The PDK used here is ASAP7 with modified .lib files: the timing, capacitance and power values were changed, while the .lef, .gds and wire RC files are unchanged. All results below are for the modified .lib, and differ from what the original PDK gives.

==> src/rtl/pc_sequencer.sv <==
// PC stage ahead of a 1-cycle registered instruction read. Its outputs are registered, so there is no combinational path from input to output.
// Backpressure comes from stall, which freezes the PC and the fetch tags. A redirect takes priority over stall.
module pc_sequencer #(
  parameter int unsigned             REGDATASIZE = 64,
  parameter logic [REGDATASIZE-1:0]  RESET_PC    = '0,
  parameter int unsigned             INSTRNUM    = 1024,
  parameter int unsigned             CNTW        = 32
) (
  input  logic                   clk,
  input  logic                   reset,
  input  logic                   stall,
  input  logic                   redirect_valid,
  input  logic [REGDATASIZE-1:0] redirect_target,
  output logic [REGDATASIZE-1:0] addr,
  output logic [REGDATASIZE-1:0] fetch_pc,
  output logic                   fetch_valid,
  output logic                   halted,
  output logic                   fault,
  output logic [CNTW-1:0]        fetch_count
);

  typedef enum logic [1:0] {
    RUN  = 2'b00,
    HALT = 2'b01
  } state_t;

  localparam logic [REGDATASIZE-1:0] MEM_END = REGDATASIZE'(INSTRNUM) << 2;
  localparam logic [REGDATASIZE-1:0] LAST_PC = MEM_END - REGDATASIZE'(4);

  state_t                   state_q, state_d;
  logic [REGDATASIZE-1:0]   pc_q, pc_d;
  logic [REGDATASIZE-1:0]   fpc_q, fpc_d;
  logic                     fv_q, fv_d;
  logic                     fault_q, fault_d;
  logic [CNTW-1:0]          cnt_q, cnt_d;
  logic                     target_ok;
  logic                     state_legal;

  assign target_ok   = (redirect_target[1:0] == 2'b00) && (redirect_target < MEM_END);
  assign state_legal = (state_q == RUN) || (state_q == HALT);

  always_ff @(posedge clk or negedge reset) begin
    if (!reset) begin
      state_q <= RUN;
      pc_q    <= RESET_PC;
      fpc_q   <= '0;
      fv_q    <= 1'b0;
      fault_q <= 1'b0;
      cnt_q   <= '0;
    end else begin
      state_q <= state_d;
      pc_q    <= pc_d;
      fpc_q   <= fpc_d;
      fv_q    <= fv_d;
      fault_q <= fault_d;
      cnt_q   <= cnt_d;
    end
  end

  always_comb begin
    state_d = state_q;
    pc_d    = pc_q;
    fpc_d   = fpc_q;
    fv_d    = fv_q;
    fault_d = fault_q;
    cnt_d   = cnt_q;

    // Count the words handed to decode. A stalled word is counted once, on the edge that releases it.
    if (fv_q && !stall && (cnt_q != {CNTW{1'b1}})) begin
      cnt_d = cnt_q + CNTW'(1);
    end

    if (redirect_valid) begin
      // The word read from the stale pc is squashed whether or not the target is legal.
      fpc_d = pc_q;
      fv_d  = 1'b0;
      if (target_ok) begin
        pc_d    = redirect_target;
        state_d = RUN;
      end else begin
        fault_d = 1'b1;
        state_d = HALT;
      end
    end else if (!stall || !state_legal) begin
      fpc_d = pc_q;
      case (state_q)
        RUN: begin
          fv_d = 1'b1;
          if (pc_q >= LAST_PC) begin
            state_d = HALT;
          end else begin
            pc_d = pc_q + REGDATASIZE'(4);
          end
        end
        HALT: begin
          fv_d = 1'b0;
        end
        default: begin
          fv_d    = 1'b0;
          fault_d = 1'b1;
          state_d = HALT;
        end
      endcase
    end
  end

  assign addr        = pc_q;
  assign fetch_pc    = fpc_q;
  assign fetch_valid = fv_q;
  assign halted      = (state_q == HALT);
  assign fault       = fault_q;
  assign fetch_count = cnt_q;

endmodule

==> config.mk <==
export PLATFORM = asap7
export DESIGN_NAME = pc_sequencer
export DESIGN_NICKNAME = d
export VERILOG_FILES = /design/src/rtl/pc_sequencer.sv
export SDC_FILE = /design/constraint.sdc
export NUM_CORES = 1
export LEC_CHECK = 0
export BC_NLDM_LIB_FILES = /design/modified/asap7sc7p5t_AO_RVT_FF_nldm_211120.lib /design/modified/asap7sc7p5t_INVBUF_RVT_FF_nldm_220122.lib /design/modified/asap7sc7p5t_OA_RVT_FF_nldm_211120.lib /design/modified/asap7sc7p5t_SIMPLE_RVT_FF_nldm_211120.lib /design/modified/asap7sc7p5t_SEQ_RVT_FF_nldm_220123.lib
export BUFFER_PORTS_ARGS = -buffer_cell BUFx2_ASAP7_75t_R
export CAP_MARGIN = 20
export CORE_MARGIN = 1.2
export CORE_UTILIZATION = 45
export CORNER = BC
export CTS_CLUSTER_SIZE = 20
export DETAILED_ROUTE_END_ITERATION = 12
export GPL_TIMING_DRIVEN = 0
export PLACE_DENSITY = 0.74
export RECOVER_POWER = 100
export SYNTH_ARGS = -nofsm -noshare
export SYNTH_HDL_FRONTEND = slang
export SYNTH_SLANG_ARGS = --single-unit
==> constraint.sdc <==
# times in ps, capacitances in fF
create_clock -name clk -period 540 [get_ports clk]
set_clock_uncertainty 20 [all_clocks]
set_input_delay 108 -clock clk [delete_from_list [all_inputs] [get_ports clk]]
set_output_delay 108 -clock clk [all_outputs]
set_load 2 [all_outputs]
==> asap7_excerpts/config.mk <==
# Excerpt of asap7/config.mk
# The design's config.mk overrides what is set with ?=.
export DONT_USE_CELLS          = *x1p*_ASAP7* *xp*_ASAP7*
export DONT_USE_CELLS          += SDF* ICG*
export IO_PLACER_H             ?= M4
export IO_PLACER_V             ?= M5
export PLACE_DENSITY ?= 0.60
export MIN_ROUTING_LAYER       ?= M2
export MIN_CLK_ROUTING_LAYER   ?= M4
export MAX_ROUTING_LAYER       ?= M7
==> asap7_excerpts/tech.lef <==
# Excerpt of asap7/lef/asap7_tech_1x_201209.lef
LAYER M2
  TYPE ROUTING ;
  DIRECTION HORIZONTAL ;
  WIDTH 0.018 ;
  PITCH 0.045 0.036 ;
END M2
LAYER M3
  TYPE ROUTING ;
  DIRECTION VERTICAL ;
  PITCH 0.036 ;
  WIDTH 0.018 ;
END M3
LAYER M4
  TYPE ROUTING ;
  DIRECTION HORIZONTAL ;
  PITCH 0.048 ;
  WIDTH 0.024 ;
END M4
LAYER M5
  TYPE ROUTING ;
  DIRECTION VERTICAL ;
  PITCH 0.048 ;
  WIDTH 0.024 ;
END M5
LAYER M6
  TYPE ROUTING ;
  DIRECTION HORIZONTAL ;
  PITCH 0.064 ;
  WIDTH 0.032 ;
END M6
LAYER M7
  TYPE ROUTING ;
  DIRECTION VERTICAL ;
  PITCH 0.064 ;
  WIDTH 0.032 ;
  TYPE ROUTING ;
  DIRECTION VERTICAL ;
END M7
# Excerpt of asap7/lef/asap7sc7p5t_28_R_1x_220121a.lef
SITE asap7sc7p5t
  CLASS CORE ;
  SIZE 0.054 BY 0.270 ;
END asap7sc7p5t
==> asap7_excerpts/setRC.tcl <==
# Excerpt of asap7/setRC.tcl
# kohm/um and fF/um, for estimates until the routed wires are extracted.
set_layer_rc -layer M2 -resistance 4.62311E-02 -capacitance 1.84542E-01
set_layer_rc -layer M3 -resistance 3.63251E-02 -capacitance 1.53955E-01
set_layer_rc -layer M4 -resistance 2.03083E-02 -capacitance 1.89434E-01
set_layer_rc -layer M5 -resistance 1.93005E-02 -capacitance 1.71593E-01
set_layer_rc -layer M6 -resistance 1.18619E-02 -capacitance 1.76146E-01
set_layer_rc -layer M7 -resistance 1.25311E-02 -capacitance 1.47030E-01
set_wire_rc -signal -resistance 3.23151E-02 -capacitance 1.73323E-01
set_wire_rc -clock -resistance 5.13971E-02 -capacitance 1.44549E-01
==> asap7_excerpts/modified/cells.lib <==
/* modified .lib: these are not the original PDK's values */
/* Excerpt of the modified library that the flow read. Cells: for some kinds of gate, the type with
   the most instances after synthesis of the first run. It also covers part of the worst setup path
   after synthesis of the first run. Delay tables are given for some arcs of that path, cut to the
   rows and columns near its slews and loads. Where several tables fit an arc's edges, the slowest
   sets its delay; tables that set no delay on this path are left out. The other tables are samples,
   cut to their first index points. Units and nominal conditions, the same in each file, are given
   once. Other cells, attributes and tables are omitted. */
/* /design/modified/asap7sc7p5t_AO_RVT_FF_nldm_211120.lib (modified) */
library (asap7sc7p5t_AO_RVT_FF_nldm_211120) {
  delay_model : table_lookup;
  capacitive_load_unit (1,ff);
  leakage_power_unit : "1pW";
  time_unit : "1ps";
  voltage_unit : "1V";
  nom_voltage : 0.77;
  lu_table_template (delay_template_7x7_x1) {
    variable_1 : input_net_transition;
    variable_2 : total_output_net_capacitance;
  }
  cell (AO21x1_ASAP7_75t_R) {
    area : 0.08748;
    leakage_power () {
      value : 55.7703;
    }
    pin (Y) {
      direction : output;
      function : "(A1 * A2) + (B)";
      timing () {
        related_pin : "A1";
        timing_sense : positive_unate;
        timing_type : combinational;
        cell_rise (delay_template_7x7_x1) {
          index_1 ("5, 10, 20");
          index_2 ("0.72, 1.44, 2.88");
          values ( \
            "23.9957, 28.4224, 36.3513", \
            "25.7043, 30.1382, 38.0566", \
            "28.5332, 33.0482, 41.0508" \
          );
        }
      }
    }
    pin (A1) {
      direction : input;
      capacitance : 0.527007;
    }
    pin (A2) {
      direction : input;
      capacitance : 0.539047;
    }
    pin (B) {
      direction : input;
      capacitance : 0.539294;
    }
  }
}
/* /design/modified/asap7sc7p5t_INVBUF_RVT_FF_nldm_220122.lib (modified) */
library (asap7sc7p5t_INVBUF_RVT_FF_nldm_211120) {
  lu_table_template (delay_template_7x7_x1) {
    variable_1 : input_net_transition;
    variable_2 : total_output_net_capacitance;
  }
  power_lut_template (power_template_7x7_x1) {
    variable_1 : input_transition_time;
    variable_2 : total_output_net_capacitance;
  }
  cell (BUFx2_ASAP7_75t_R) {
    area : 0.0729;
    leakage_power () {
      value : 75.6714;
    }
    pin (Y) {
      direction : output;
      function : "A";
      timing () {
        related_pin : "A";
        timing_sense : positive_unate;
        timing_type : combinational;
        cell_rise (delay_template_7x7_x1) {
          index_1 ("5, 10");
          index_2 ("1.44, 2.88, 5.76");
          values ( \
            "15.7846, 18.6293, 23.6737", \
            "17.6812, 20.5187, 25.5662" \
          );
        }
      }
    }
    pin (A) {
      direction : input;
      capacitance : 0.582812;
    }
  }
  cell (INVx1_ASAP7_75t_R) {
    area : 0.04374;
    leakage_power () {
      value : 25.1145;
    }
    pin (Y) {
      direction : output;
      function : "!A";
      timing () {
        related_pin : "A";
        timing_sense : negative_unate;
        timing_type : combinational;
        cell_rise (delay_template_7x7_x1) {
          index_1 ("5, 10");
          index_2 ("0.72, 1.44");
          values ( \
            "10.0387, 13.8558", \
            "12.8955, 17.1062" \
          );
        }
      }
      internal_power () {
        related_pin : "A";
        rise_power (power_template_7x7_x1) {
          index_1 ("5, 10");
          index_2 ("0.72, 1.44, 2.88");
          values ( \
            "0.176409, 0.181685, 0.186014", \
            "0.169851, 0.173027, 0.17624" \
          );
        }
      }
    }
    pin (A) {
      direction : input;
      capacitance : 0.594833;
    }
  }
}
/* /design/modified/asap7sc7p5t_OA_RVT_FF_nldm_211120.lib (modified) */
library (asap7sc7p5t_OA_RVT_FF_nldm_211120) {
  lu_table_template (delay_template_7x7_x1) {
    variable_1 : input_net_transition;
    variable_2 : total_output_net_capacitance;
  }
  power_lut_template (power_template_7x7_x1) {
    variable_1 : input_transition_time;
    variable_2 : total_output_net_capacitance;
  }
  cell (OA21x2_ASAP7_75t_R) {
    area : 0.10206;
    leakage_power () {
      value : 127.864;
    }
    pin (Y) {
      direction : output;
      function : "(A1 * B) + (A2 * B)";
      timing () {
        related_pin : "A1";
        timing_sense : positive_unate;
        timing_type : combinational;
        cell_rise (delay_template_7x7_x1) {
          index_1 ("5, 10");
          index_2 ("1.44, 2.88, 5.76");
          values ( \
            "16.8847, 19.6166, 24.2962", \
            "18.4624, 21.195, 25.8709" \
          );
        }
      }
      internal_power () {
        related_pin : "B";
        when : "(!A1 * A2)";
        rise_power (power_template_7x7_x1) {
          index_1 ("5, 10, 20");
          index_2 ("1.44, 2.88");
          values ( \
            "0.207834, 0.217452", \
            "0.202186, 0.211166", \
            "0.197634, 0.20406" \
          );
        }
      }
    }
    pin (A1) {
      direction : input;
      capacitance : 0.612173;
    }
    pin (A2) {
      direction : input;
      capacitance : 0.642005;
    }
    pin (B) {
      direction : input;
      capacitance : 0.629958;
    }
  }
}
/* /design/modified/asap7sc7p5t_SIMPLE_RVT_FF_nldm_211120.lib (modified) */
library (asap7sc7p5t_SIMPLE_RVT_FF_nldm_250407) {
  lu_table_template (delay_template_7x7) {
    variable_1 : input_net_transition;
    variable_2 : total_output_net_capacitance;
  }
  cell (AND2x2_ASAP7_75t_R) {
    area : 0.08748;
    cell_leakage_power : 68.5421;
    leakage_power () {
      value : 68.5421;
    }
    pin (Y) {
      direction : output;
      function : "(A * B)";
      timing () {
        related_pin : "A";
        timing_sense : positive_unate;
        timing_type : combinational;
        cell_rise (delay_template_7x7) {
          index_1 ("5, 10, 20");
          index_2 ("1.44, 2.88, 5.76");
          values ( \
            "25.0683, 29.3607, 36.7652", \
            "26.7415, 31.0298, 38.4246", \
            "29.7277, 34.0387, 41.4554" \
          );
        }
      }
    }
    pin (A) {
      direction : input;
      capacitance : 0.429801;
    }
    pin (B) {
      direction : input;
      capacitance : 0.438528;
    }
  }
  cell (NAND2x1_ASAP7_75t_R) {
    area : 0.08748;
    cell_leakage_power : 40.1625;
    leakage_power () {
      value : 40.1625;
    }
    pin (Y) {
      direction : output;
      function : "(!A) + (!B)";
    }
    pin (A) {
      direction : input;
      capacitance : 0.971082;
    }
    pin (B) {
      direction : input;
      capacitance : 0.972495;
    }
  }
  cell (NAND3x2_ASAP7_75t_R) {
    area : 0.2916;
    pin (Y) {
      direction : output;
      function : "(!A) + (!B) + (!C)";
      timing () {
        related_pin : "A";
        timing_sense : negative_unate;
        timing_type : combinational;
        cell_rise (delay_template_7x7) {
          index_1 ("20, 40, 80, 160");
          index_2 ("5.76, 11.52");
          values ( \
            "28.7694, 41.1167", \
            "37.6445, 51.666", \
            "50.5184, 68.8028", \
            "69.7184, 93.532" \
          );
        }
      }
    }
    pin (A) {
      direction : input;
      capacitance : 2.60199;
    }
    pin (B) {
      direction : input;
      capacitance : 2.53885;
    }
    pin (C) {
      direction : input;
      capacitance : 2.35557;
    }
  }
  cell (NOR2x1_ASAP7_75t_R) {
    area : 0.08748;
    cell_leakage_power : 40.8269;
    leakage_power () {
      value : 40.8269;
    }
    pin (Y) {
      direction : output;
      function : "(!A * !B)";
      timing () {
        related_pin : "A";
        timing_sense : negative_unate;
        timing_type : combinational;
        cell_rise (delay_template_7x7) {
          index_1 ("5, 10");
          index_2 ("0.72, 1.44, 2.88");
          values ( \
            "10.3653, 13.2512, 18.8955", \
            "12.2271, 15.2051, 20.8777" \
          );
        }
      }
    }
    pin (A) {
      direction : input;
      capacitance : 1.15481;
    }
    pin (B) {
      direction : input;
      capacitance : 1.17044;
    }
  }
  cell (OR3x1_ASAP7_75t_R) {
    area : 0.08748;
    cell_leakage_power : 41.4998;
    leakage_power () {
      value : 41.4998;
    }
    pin (Y) {
      direction : output;
      function : "(A) + (B) + (C)";
    }
    pin (A) {
      direction : input;
      capacitance : 0.705991;
    }
    pin (B) {
      direction : input;
      capacitance : 0.662242;
    }
    pin (C) {
      direction : input;
      capacitance : 0.697969;
    }
  }
  cell (OR4x1_ASAP7_75t_R) {
    area : 0.10206;
    pin (Y) {
      direction : output;
      function : "(A) + (B) + (C) + (D)";
      timing () {
        related_pin : "D";
        timing_sense : positive_unate;
        timing_type : combinational;
        cell_fall (delay_template_7x7) {
          index_1 ("20, 40");
          index_2 ("0.72, 1.44");
          values ( \
            "50.0015, 55.1918", \
            "54.2794, 59.5798" \
          );
        }
      }
    }
    pin (A) {
      direction : input;
      capacitance : 0.709484;
    }
    pin (B) {
      direction : input;
      capacitance : 0.662737;
    }
    pin (C) {
      direction : input;
      capacitance : 0.661321;
    }
    pin (D) {
      direction : input;
      capacitance : 0.680878;
    }
  }
  cell (OR4x2_ASAP7_75t_R) {
    area : 0.11664;
    pin (Y) {
      direction : output;
      function : "(A) + (B) + (C) + (D)";
      timing () {
        related_pin : "D";
        timing_sense : positive_unate;
        timing_type : combinational;
        cell_fall (delay_template_7x7) {
          index_1 ("20, 40, 80");
          index_2 ("5.76, 11.52");
          values ( \
            "76.3164, 91.7842", \
            "81.0652, 96.5576", \
            "88.4504, 104.245" \
          );
        }
      }
    }
    pin (A) {
      direction : input;
      capacitance : 0.709509;
    }
    pin (B) {
      direction : input;
      capacitance : 0.663088;
    }
    pin (C) {
      direction : input;
      capacitance : 0.660618;
    }
    pin (D) {
      direction : input;
      capacitance : 0.680092;
    }
  }
  cell (OR5x2_ASAP7_75t_R) {
    area : 0.13122;
    pin (Y) {
      direction : output;
      function : "(A) + (B) + (C) + (D) + (E)";
      timing () {
        related_pin : "A";
        timing_sense : positive_unate;
        timing_type : combinational;
        cell_fall (delay_template_7x7) {
          index_1 ("40, 80, 160");
          index_2 ("2.88, 5.76, 11.52");
          values ( \
            "80.255, 90.5449, 107.207", \
            "96.5608, 106.958, 123.881", \
            "121.056, 131.468, 148.266" \
          );
        }
      }
    }
    pin (A) {
      direction : input;
      capacitance : 0.612644;
    }
    pin (B) {
      direction : input;
      capacitance : 0.564346;
    }
    pin (C) {
      direction : input;
      capacitance : 0.562198;
    }
    pin (D) {
      direction : input;
      capacitance : 0.562064;
    }
    pin (E) {
      direction : input;
      capacitance : 0.607395;
    }
  }
  cell (TIEHIx1_ASAP7_75t_R) {
    area : 0.04374;
    cell_leakage_power : 0.467017;
    leakage_power () {
      value : 0.467017;
    }
    pin (H) {
      direction : output;
      function : "1";
    }
  }
  cell (XNOR2x1_ASAP7_75t_R) {
    area : 0.17496;
    cell_leakage_power : 91.4289;
    leakage_power () {
      value : 91.4289;
    }
    pin (Y) {
      direction : output;
      function : "(A * B) + (!A * !B)";
      timing () {
        related_pin : "B";
        timing_sense : positive_unate;
        timing_type : combinational;
        when : "A";
        cell_rise (delay_template_7x7) {
          index_1 ("20, 40, 80");
          index_2 ("0.72, 1.44");
          values ( \
            "27.3209, 29.6665", \
            "31.4267, 33.8171", \
            "37.3546, 39.8127" \
          );
        }
      }
    }
    pin (A) {
      direction : input;
      capacitance : 1.47947;
    }
    pin (B) {
      direction : input;
      capacitance : 1.49533;
    }
  }
}
/* /design/modified/asap7sc7p5t_SEQ_RVT_FF_nldm_220123.lib (modified) */
library (asap7sc7p5t_SEQ_RVT_FF_nldm_220123) {
  lu_table_template (delay_template_7x7) {
    variable_1 : input_net_transition;
    variable_2 : total_output_net_capacitance;
  }
  power_lut_template (passive_power_template_7x1) {
    variable_1 : input_transition_time;
  }
  cell (DFFASRHQNx1_ASAP7_75t_R) {
    area : 0.37908;
    leakage_power () {
      value : 106.776;
    }
    pin (QN) {
      direction : output;
      function : "IQN";
      timing () {
        related_pin : "CLK";
        timing_sense : non_unate;
        timing_type : rising_edge;
        cell_fall (delay_template_7x7) {
          index_1 ("5, 10, 20");
          index_2 ("2.88, 5.76");
          values ( \
            "76.2133, 91.9155", \
            "78.72, 94.4176", \
            "83.2915, 98.9899" \
          );
        }
      }
    }
    pin (CLK) {
      direction : input;
      capacitance : 0.518247;
      internal_power () {
        when : "(!D * !RESETN * !SETN * !QN)";
        rise_power (passive_power_template_7x1) {
          index_1 ("5, 10");
          values ( \
            "0.244185, 0.240652" \
          );
        }
      }
    }
    pin (D) {
      direction : input;
      capacitance : 0.642132;
    }
    pin (RESETN) {
      direction : input;
      capacitance : 0.826996;
    }
    pin (SETN) {
      direction : input;
      capacitance : 1.19939;
    }
    ff (IQN,IQNN) {
      clear : "!SETN";
      clocked_on : "CLK";
      next_state : "!D";
      preset : "!RESETN";
    }
  }
}
# results with the modified .lib
# Word-level counts from Yosys, hierarchy flattened

Index checks and enable logic that the tools add are counted.

Muxes and demuxes: 19
Equal/unequal tests: 8
Add/subtract/negate cells: 2
Magnitude comparators: 2
Reduce and logical (&&, ||, !) cells: 15

Operator list:

| kind                                                         | count |
|---|---|
| 2-to-1 mux 64 bit                                            | 7 |
| adder 64 x 3 -> 64 bit, second input constant                | 1 |
| >= comparator 64 x 12 -> 1 bit, second input constant        | 1 |
| less-than comparator 64 x 13 -> 1 bit, second input constant | 1 |
| adder 32 x 1 -> 32 bit, second input constant                | 1 |
| inequality test 32 bit, second input constant                | 1 |
| 2-to-1 mux 1 bit                                             | 8 |
| 2-to-1 mux 2 bit                                             | 3 |
| inequality test 2 bit, second input constant                 | 3 |
| AND reduction 3 bit                                          | 2 |
| zero test 2 bit                                              | 2 |
| inequality test 2 x 1 -> 1 bit, second input constant        | 2 |
| case mux 2 bit (2 select lines)                              | 1 |
| AND reduction 4 bit                                          | 1 |
| nonzero test 2 bit                                           | 2 |
| logical AND 1 bit                                            | 3 |
| inequality test 3 x 2 -> 1 bit, second input constant        | 1 |
| equality test 2 x 1 -> 1 bit, second input constant          | 1 |
| zero test 1 bit                                              | 2 |
| logical OR 1 bit                                             | 2 |
| OR reduction 2 bit                                           | 1 |

Logic and storage cells: 52
Input port bits: 68
Bits in registers: 164
Output and inout port bits: 163

# Depth between registers and ports, before layout

Gate-level depths: netlist of the first run.

Word-level depth: 6
Gate-level depth with buffers: 8
Mapped depth without buffers: 6

# Least setup slack after synthesis of the first run

OpenSTA, ideal clock, no wires.

Kind: flip-flop to flip-flop
From: register cnt_q[20] (netlist: fetch_count[20])
To: register cnt_q[23] (netlist: fetch_count[23])
Cell stages (with the launch flop): 7
Arrival: 416.5 ps
Period minus slack after synthesis: 465.5 ps
Setup time: 29.0 ps
Buffers on the path: 0
Path slack: 74.5 ps
Required time: 491.0 ps
Cells stage by stage: DFFASRHQNx1 OR5x2 OR4x1 OR4x2 NAND3x2 OR2x2 XNOR2x1

Word-level cells in the longest chain between the ends: 2

RTL lines:

| element                                                                        | line | source |
|---|---|---|
| start, declared                                                                | 35   | `logic [CNTW-1:0] cnt_q, cnt_d;` |
| start signal, assigned                                                         | 56   | `cnt_q <= cnt_d;` |
| parallel branches: the longest is 2 deep, another holds adder 32 x 1 -> 32 bit | -    |  |

Several ways; the timed one is not identified.
A chain may end at the register's enable or synchronous reset.

# Final worst setup path of the first run

From: register cnt_q[10] (netlist: fetch_count[10])
To: register cnt_q[23] (netlist: fetch_count[23])

The elaborated chain is that of the path after synthesis.

# The excerpt's cells in the synthesized netlist of the first run

Cells by type:

| cell type                     | count | area (um^2) |
|---|---|---|
| INVx1                         | 167   | 7.305 |
| DFFASRHQNx1                   | 163   | 61.790 |
| OR3x1                         | 74    | 6.474 |
| OA21x2                        | 73    | 7.450 |
| NOR2x1                        | 49    | 4.287 |
| BUFx2                         | 33    | 2.406 |
| AND2x2                        | 32    | 2.799 |
| OR4x1                         | 20    | 2.041 |
| XNOR2x1                       | 12    | 2.100 |
| AO21x1                        | 8     | 0.700 |
| NAND2x1                       | 6     | 0.525 |
| OR4x2                         | 4     | 0.467 |
| NAND3x2                       | 1     | 0.292 |
| OR5x2                         | 1     | 0.131 |
| TIEHIx1                       | 1     | 0.044 |
| types not in the excerpt (21) | 102   | 11.999 |
| total                         | 746   | 110.808 |

# Slew, load and delay along the worst setup path after synthesis of the first run

OpenSTA, ideal clock, no wires.

Kind: flip-flop to flip-flop
Launch clock arrival: 0.0 ps

Arcs:

| cell type   | timing arc | edge in and out | input transition (ps) | output load (fF) | cell delay (ps) |
|---|---|---|---|---|---|
| DFFASRHQNx1 | CLK -> QN  | rise -> fall    | 0.0                   | 3.07             | 74.7 |
| OR5x2       | A -> Y     | fall -> fall    | 45.2                  | 3.24             | 83.6 |
| OR4x1       | D -> Y     | fall -> fall    | 34.4                  | 1.37             | 57.9 |
| OR4x2       | D -> Y     | fall -> fall    | 25.6                  | 6.62             | 80.0 |
| NAND3x2     | A -> Y     | fall -> rise    | 45.9                  | 8.17             | 45.7 |
| OR2x2       | B -> Y     | rise -> rise    | 67.5                  | 2.11             | 47.4 |
| XNOR2x1     | B -> Y     | rise -> rise    | 20.6                  | 0.64             | 27.2 |

Arrival: 416.5 ps
Required time: 491.0 ps
Path slack: 74.5 ps

# results with the modified .lib
==> results of run 1 <==
Yosys cell counts (10+ instances only):
library cell	n	share of area
INVx1	167	0.066
DFFASRHQNx1	163	0.56
OR3x1	74	0.058
OA21x2	73	0.067
NOR2x1	49	0.039
BUFx2	33	0.022
AND2x2	32	0.025
AND4x1	21	0.019
OR4x1	20	0.018
AND5x1	12	0.013
XNOR2x1	12	0.019
OAI21x1	11	0.012
AND3x1	10	0.0079
worst max path at each step:
stage | startpoint | endpoint | cells past startpoint
detailed placement | fetch_count[10] | fetch_count[23] | 6
CTS | fetch_count[10] | fetch_count[23] | 6
global route | fetch_count[10] | fetch_count[29] | 6
finish | fetch_count[10] | fetch_count[23] | 6
floorplan | fetch_count[20] | fetch_count[23] | 6
global placement | fetch_count[10] | fetch_count[23] | 6
worst max-delay path: stages (launching register included):
cell	delay (ps)
DFFASRHQNx1	88
OR5x1	76
OR4x2	73
OR4x2	86
NAND3x2	52
OR2x2	51
XNOR2x1	28
placed cells by master, fill, tap and decap left out, types with 2 or more instances in the layout:
cell          Yosys  final
AND2x2           32     34
INVx1           167    167
TIEHIx1           1    163
BUFx2            33    266
OA31x2            2      2
CKINVDCx6p67      0      4
XNOR2x1          12     12
AOI21x1           5      5
AND3x1           10     10
OR4x1            20     20
AO221x1           2      2
NOR2x1           49     49
DFFASRHQNx1     163    163
OA211x2           2      2
OR3x4             2      2
AO32x1            3      3
OA21x2           73     73
XNOR2x2           7      7
INVx6             0      4
CKINVDCx8         0      2
NAND2x1           6      6
BUFx16f           0      2
OR4x2             4      4
BUFx10            0     16
AND4x1           21     22
OR3x2             2      2
OR5x1             6      6
OAI21x1          11     11
AND5x1           12     12
AO21x1            8      8
OAI22x1           3      3
OR2x2             6      6
OR3x1            74     74
power breakdown:
part           internal (uW)  total, uW  switching (uW)
logic                   28.8       76.1            47.2
clock network            269        474             205
registers                243        244            1.38
total                    540        794             254
metal layers:
layer | wire length (um) | global-route usage | vias to the layer above
M7 | 0 | 0 | -
M6 | 0 | 0 | 0
M5 | 151 | 0.0327 | 0
M4 | 298 | 0.0299 | 158
M3 | 1250 | 0.190 | 613
M2 | 965 | 0.228 | 4557
M1 | - | - | 3064
cells by family after synthesis:
family | Yosys count | share of synthesized area
AND/OR/NAND/NOR | 252 | 0.217
buffers and inverters | 200 | 0.0876
flip-flops | 163 | 0.558
AO/OA/AOI/OAI | 111 | 0.109
XOR/XNOR | 19 | 0.0291
other | 1 | 0.000395
sequential cells by signal, indices dropped and copies added (netlist names):
signal / cells
fetch_count: 32
state_q: 1
addr: 64
fetch_pc: 64
fault: 1
fetch_valid: 1
cell type report:
class	count	area [um^2]
multi-input cells	382	39.1
well taps	114	3.32
repair buffers	232	16.9
tie cells	163	7.13
inverters	167	7.30
fillers	1311	95.4
flip-flops and latches	163	61.8
clock buffers	20	4.08
plain buffers	33	2.41
clock inverters	12	2.67
metrics by stage:
| step | setup slack, ps | cell area [um^2] |
|---|---|---|
| after floorplan | 74.5 | 118 |
| after global placement | 43.1 | 138 |
| after detailed placement | 42.5 | 139 |
| after CTS | 36.4 | 145 |
| after global routing | 25.5 | 145 |
| final | 38.7 | 145 |
==> reports/qor.yml, run 1 <==
yosys:
  async_flop_share: 1.00
  avgSynthCellArea_um2: 0.149
  ys.flop_type: "DFFASRHQNx1"
  synth-seq-cells: 163
  ys_types: 36
  synthCells: 746
  yosysSeqAreaShare: 0.558
  yosys_warnings: 1
  netlist_area_um2: 111
final_layout:
  syn2layout_area_growth_pct: 30.6
  antenna_cells: 0
  drive_above_1_share: 0.369
  fin_util: 0.603
  layoutNonFillerInstCount: 1286
  layout.nets: 1227
setup_path:
  start_kind: "register"
  reg2reg_setup_slack_ps: 39
  criticalPathCategory: "reg2reg"
  required_ps: 576
  crit_arrival_ps: 537
  crit_path_end_kind: "register"
  r2r_start: "fetch_count[10]"
  r2r_cells: 6
  cp_max_fo: 10
  r2r_end: "fetch_count[23]"
clocking:
  cts_resized: 0
  cts_root_buf: "BUFx4"
  htree_levels: 4
  cts_buffers: 17
  insertion_delay_ps: 79
  cts.clk_slew.worst_paths_ps: 19
  cts_buffer_depth: 2
  cts_tree: "done"
  cts_setup_buffers: 0
  cts_hold_buffers: 0
  clock_sinks: 163
timing:
  setup-tns-final_ps: 0
  min_period_over_period: 0.928
  grt_setup_unrepaired: "no"
  slew_viol_final: 0
  fmax_ghz: 1.99
  timing.hold.ws_ps: 21.6
  fin_crit_ps: 501
  final-hold-violation-count: 0
  worst_pin_slew_ps: 276
  slew-limit-headroom: 0.139
  finalSetupViolCount: 0
grt:
  overflow: 0
  grt_start_max_net_pins: 61
  grt_pass1_wl_mm: 4.07
  grt_pass1_vias: 7853
  grt_usage: 0.0973
floorplan:
  io_pins: 231
  dieHeight_um: 18.1
  coreArea_um2: 240
  start_util: 0.461
  die_w_um: 18.1
  rows: 57
  die_area_um2: 327
drt:
  routedWlPerCell_um: 2.07
  drcViolationCount: 0
  route.vias.total: 8392
  dr.pass1.iters: 4
  drt_wl_total_mm: 2.66
  drt-initial-drc-count: 206
  via_per_inst: 6.53
  ant_nets: 0
place:
  place_congestion: 0.564
  dp_hpwl_mm: 2.07
  placed_cells: 1254
  port_buffers: 230
pwr:
  ir_worst_vdd_uv: 2270
  p_leak_uw: 0.0611
  power.total_uw: 794
  powerDensity_nw_per_um2: 5490
outcome:
  status: "finished, final reports clean"
flow_run:
  cap_violations: 0
hold_path:
  hold_class: "in2async"
No activity file was read; power rests on OpenSTA's default activity.
==> run 2: changes to the inputs <==
- ABC_AREA: not set -> 1
- PLACE_DENSITY: 0.74 -> 0.72
# results with the modified .lib
==> reports/qor.yml, run 2 <==
yosys:
  ys_types: 29
  synthCells: 936
  yosysSeqAreaShare: 0.478
  synth_top_cell_by_area: "DFFASRHQNx1"
  synth_most_common_cell: "NOR2x1"
  yosys_warnings: 1
  synth.top_cell.area_share: 0.478
  synth.area.top_cells: "DFFASRHQNx1 (48%), NOR2x1 (14%), OAI21x1 (7.6%)"
  synth-seq-cells: 163
  netlist_area_um2: 129
  avgSynthCellArea_um2: 0.138
  yosys-top-cells-count: "NOR2x1 (209), INVx1 (173), DFFASRHQNx1 (163), NAND2x1 (92), OAI21x1 (84)"
  ys.flop_type: "DFFASRHQNx1"
  async_flop_share: 1.00
timing:
  worst_pin_slew_ps: 270
  min_period_over_period: 0.877
  fmax_ghz: 2.11
  fin_crit_ps: 474
  final-hold-violation-count: 0
  slew-limit-headroom: 0.157
  finalSetupViolCount: 0
  setup-tns-final_ps: 0
  grt_setup_unrepaired: "no"
  slew_viol_final: 0
clocking:
  cts_root_buf: "BUFx4"
  cts_hold_buffers: 0
  clock_sinks: 163
  cts_resized: 0
  cts_tree: "done"
  insertion_delay_ps: 82
  htree_levels: 4
  cts_buffer_depth: 2
  cts_setup_buffers: 0
  cts_buffers: 17
  cts.clk_slew.worst_paths_ps: 18
final_layout:
  mostFrequentLayoutCells: "BUFx2 (265), NOR2x1 (209), INVx1 (181), DFFASRHQNx1 (163), TIEHIx1 (163)"
  fin_util: 0.577
  layout.nets: 1417
  syn2layout_area_growth_pct: 26.3
  drive_above_1_share: 0.257
  antenna_cells: 0
  final_common_cell: "BUFx2"
setup_path:
  r2r_cells: 9
  required_ps: 587
  cp_max_fo: 10
  criticalPathCategory: "reg2reg"
  reg2reg_setup_slack_ps: 66
  crit_path_end_kind: "register"
  start_kind: "register"
  r2r_start: "addr[2]"
  max_stage_delay_ps: 95
  crit_slowest_cell: "DFFASRHQNx1"
  crit_path_cell_trace: "NOR2x2 -> NAND2x1 -> NOR2x1 -> NAND2x1 -> NAND3x1 -> OR2x2 -> OAI21x1 -> BUFx2 -> NOR2x1"
  r2r_end: "addr[50]"
  path_delay_family: "simple AND/OR/NAND/NOR gates"
  crit_arrival_ps: 520
  worst-path-buf-inv: 1
grt:
  grt_pass1_vias: 8663
  overflow: 0
  grt_usage: 0.0964
  grt_start_max_net_pins: 64
  grt_pass1_wl_mm: 4.54
place:
  dp_hpwl_mm: 2.26
  port_buffers: 230
  place_congestion: 0.546
drt:
  m3_length_mm: 1.41
  wl_m2_mm: 1.02
  dr.pass1.iters: 3
  drcViolationCount: 0
  route.vias.total: 9175
  ant_nets: 0
  drt-initial-drc-count: 174
  via_per_inst: 6.17
  routedWlPerCell_um: 1.95
  drt_wl_total_mm: 2.89
  wl_m4_um: 363
flow_run:
  cap_violations: 0
floorplan:
  dieHeight_um: 19.3
  die_area_um2: 374
  coreArea_um2: 283
  start_util: 0.457
  io_pins: 231
  die_w_um: 19.3
  rows: 62
hold_path:
  min_from: "redirect_target[11]"
  hold_end: "addr[11]"
  hold_class: "in2reg"
  hold_path_depth: 3
pwr:
  powerDensity_nw_per_um2: 5160
  p_leak_uw: 0.0686
  ir_worst_vdd_uv: 2790
  power.total_uw: 842
outcome:
  status: "finished, final reports clean"
run 2: cell count changes after synthesis, sizes merged, moves of 18 or more:
cell,change
AO21,+66
NOR2,+165
AND4,-19
OR3,-78
XNOR2,-18
AND2,-30
NAND2,+88
OA21,-69
OAI21,+73
OR4,-21
XOR2,+32
run 2: kinds of logic after synthesis:
family	share of synthesized area
and+or+nand+nor	0.264
buffers and inverters	0.0840
AOI/OAI and AO/OA	0.133
DFF	0.478
xor gates and xnor gates	0.0410
other	0.000339
run 2: power by group:
group          switching, uW  leakage [uW]  total, uW  internal (uW)
Clock                    209       0.00433        477            268
Sequential              2.92        0.0112        274            271
Combinational           56.5        0.0530       90.7           34.2
Total                    268        0.0686        842            574
run 2: worst max path at each step:
stage / startpoint / end / slack [ps] / cells after the start
after global placement: redirect_target[44] / addr[36] / 91 / 11
final: addr[2] / addr[50] / 66 / 9
after global routing: addr[2] / addr[46] / 52 / 9
after detailed placement: redirect_target[44] / addr[35] / 90 / 11
after floorplan: redirect_target[12] / addr[33] / 143 / 10
after CTS: addr[2] / addr[51] / 100 / 9
run 2: per-stage QoR:
| stage | hold slack [ps] | cell area [um^2] | instances | setup slack [ps] |
|---|---|---|---|---|
| floorplan | 47.1 | 136 | 1098 | 143 |
| global placement | 51.3 | 157 | 1452 | 91.1 |
| detailed placement | 51.8 | 157 | 1454 | 89.8 |
| CTS | 12.2 | 164 | 1486 | 99.7 |
| global route | 19.3 | 163 | 1486 | 51.7 |
| finish | 23.5 | 163 | 1486 | 66.3 |
run 2: worst register-to-register path, stage delays in order (launching register included):
cell and delay (ps):
DFFASRHQNx1 95, NOR2x2 35, NAND2x1 49, NOR2x1 41, NAND2x1 37, NAND3x1 23, OR2x2 42, OAI21x1 37
BUFx2 58, NOR2x1 23
run 2: cell type report:
class,count,area (um^2)
Sequential cell,163,61.8
Multi-Input combinational cell,557,56.3
Tap cell,124,3.62
Tie cell,163,7.13
Clock buffer,20,4.08
Inverter,182,7.98
Timing Repair Buffer,232,16.9
Buffer,33,2.48
Fill cell,1582,120
Clock inverter,12,2.83
run 2: layer usage:
layer  global-route usage  up-vias  share of wire
M1                      -     3483              -
M2                  0.210     5033           0.35
M3                  0.192      552           0.49
M4                 0.0491      107           0.13
M5                 0.0228        0          0.032
M6                      0        0              0
M7                      0        -              0
==> run 3: changes to the inputs <==
- PLACE_DENSITY: 0.72 -> not set
- PLACE_DENSITY_LB_ADDON: not set -> 0.2
# results with the modified .lib
==> reports/qor.yml, run 3 (same netlist as run 2, synthesis figures left out) <==
place:
  placed_cells: 1455
  dp_hpwl_mm: 2.25
  port_buffers: 230
  place_area_um2: 158
  place_congestion: 0.551
setup_path:
  crit_arrival_ps: 508
  criticalPathCategory: "reg2reg"
  cp_max_fo: 10
  required_ps: 577
  crit_path_end_kind: "register"
  start_kind: "register"
clocking:
  cts.clk_slew.worst_paths_ps: 18
  clock_sinks: 163
  cts_tree: "done"
  cts_buffer_depth: 2
  cts_buffers: 17
  cts_resized: 0
  cts_root_buf: "BUFx4"
  htree_levels: 4
  insertion_delay_ps: 81
  cts_setup_buffers: 0
final_layout:
  antenna_cells: 0
  drive_above_1_share: 0.258
  n_fill_cell: 1608
  syn2layout_area_growth_pct: 26.0
  layoutNonFillerInstCount: 1488
  layout.nets: 1419
  final_common_cell: "BUFx2"
  mostFrequentLayoutCells: "BUFx2 (266), NOR2x1 (209), INVx1 (181), DFFASRHQNx1 (163), TIEHIx1 (163)"
  design_area_um2: 163
  fin_util: 0.575
grt:
  overflow: 0
  grt_usage: 0.0945
  grt_start_max_net_pins: 56
  grt_pass1_wl_mm: 4.43
  grt_pass1_vias: 8506
drt:
  routedWlPerCell_um: 1.93
  drt_wl_total_mm: 2.87
  route.vias.total: 9140
  via_per_inst: 6.14
  drcViolationCount: 0
  ant_nets: 0
  drt-initial-drc-count: 134
  dr.pass1.iters: 4
outcome:
  status: "finished, final reports clean"
timing:
  final-hold-violation-count: 0
  fmax_ghz: 2.12
  finalSetupViolCount: 0
  setup-tns-final_ps: 0
  slew-limit-headroom: 0.196
  slew_viol_final: 0
  grt_setup_unrepaired: "no"
  fin_crit_ps: 471
  min_period_over_period: 0.872
  worst_pin_slew_ps: 257
floorplan:
  rows: 62
  coreArea_um2: 283
  dieHeight_um: 19.3
  start_util: 0.457
  die_w_um: 19.3
  die_area_um2: 374
  io_pins: 231
pwr:
  p_leak_uw: 0.0682
  powerDensity_nw_per_um2: 4970
  ir_worst_vdd_uv: 2230
flow_run:
  cap_violations: 0
hold_path:
  hold_class: "in2async"
## run 3: cell count changes in the layout (fill, tap and decap cells not counted), sizes merged
cell and delta:
INV +2
## run 3: per-stage QoR
stage	setup WS [ps]	power (uW)	hold slack (ps)
2_1_floorplan	143	330	47.1
3_5_place_dp	86.5	374	51.2
4_1_cts	106	816	3.21
3_3_place_gp	91.7	374	50.9
5_1_grt	52.1	833	12.3
6_report	69.3	809	15.5
## run 3: layout make-up
| cell class | count | area (um^2) | share of cell area |
|---|---|---|---|
| repair buffers | 234 | 17.1 | 0.105 |
| plain buffers | 33 | 2.48 | 0.0152 |
| inverters | 182 | 7.98 | 0.0490 |
| multi-input cells | 557 | 56.3 | 0.346 |
| clock buffers | 18 | 3.48 | 0.0214 |
| clock inverters | 14 | 2.95 | 0.0181 |
| flip-flops and latches | 163 | 61.8 | 0.380 |
| well taps | 124 | 3.62 | 0.0222 |
| tie cells | 163 | 7.13 | 0.0438 |
## run 3: what timing repair did
action,in CTS,in global routing
setup endpoints to repair,0,0
hold buffers,0,1
hold endpoints to repair,0,1
## run 3: final timing paths
kind | cells past startpoint | from | end | slack (ps)
hold reg to reg | 1 | addr[6] | addr[6] | 52
max in group asynchronous | 3 | reset | fetch_pc[29] | 325
hold / removal | 2 | reset | fetch_pc[52] | 15
setup / recovery | 9 | fetch_count[6] | fetch_count[12] | 69
min in group clk | 3 | redirect_target[11] | addr[11] | 27
setup reg to reg | 9 | fetch_count[6] | fetch_count[12] | 69
## run 3: layer usage
layer | GRT usage | wire, um | part of all wire
M7 | 0 | 0 | 0
M3 | 0.183 | 1370 | 0.48
M6 | 0 | 0 | 0
M2 | 0.211 | 1090 | 0.38
M4 | 0.0450 | 309 | 0.11
M5 | 0.0257 | 99 | 0.034
## run 3: worst max-delay path, cell delays in order, from the launching register on
cell and delay, ps:
DFFASRHQNx1 81, NOR2x1 38, NAND2x1 54, NOR3x2 40
NAND3x1 59, OA31x2 42, INVx1 17, BUFx2 41
BUFx6f 34, OAI21x1 12
## run 3: power breakdown
| group | switching (uW) | internal [uW] |
|---|---|---|
| Sequential | 2.86 | 271 |
| Combinational | 56.4 | 34.4 |
| Clock | 208 | 236 |
| Total | 268 | 541 |
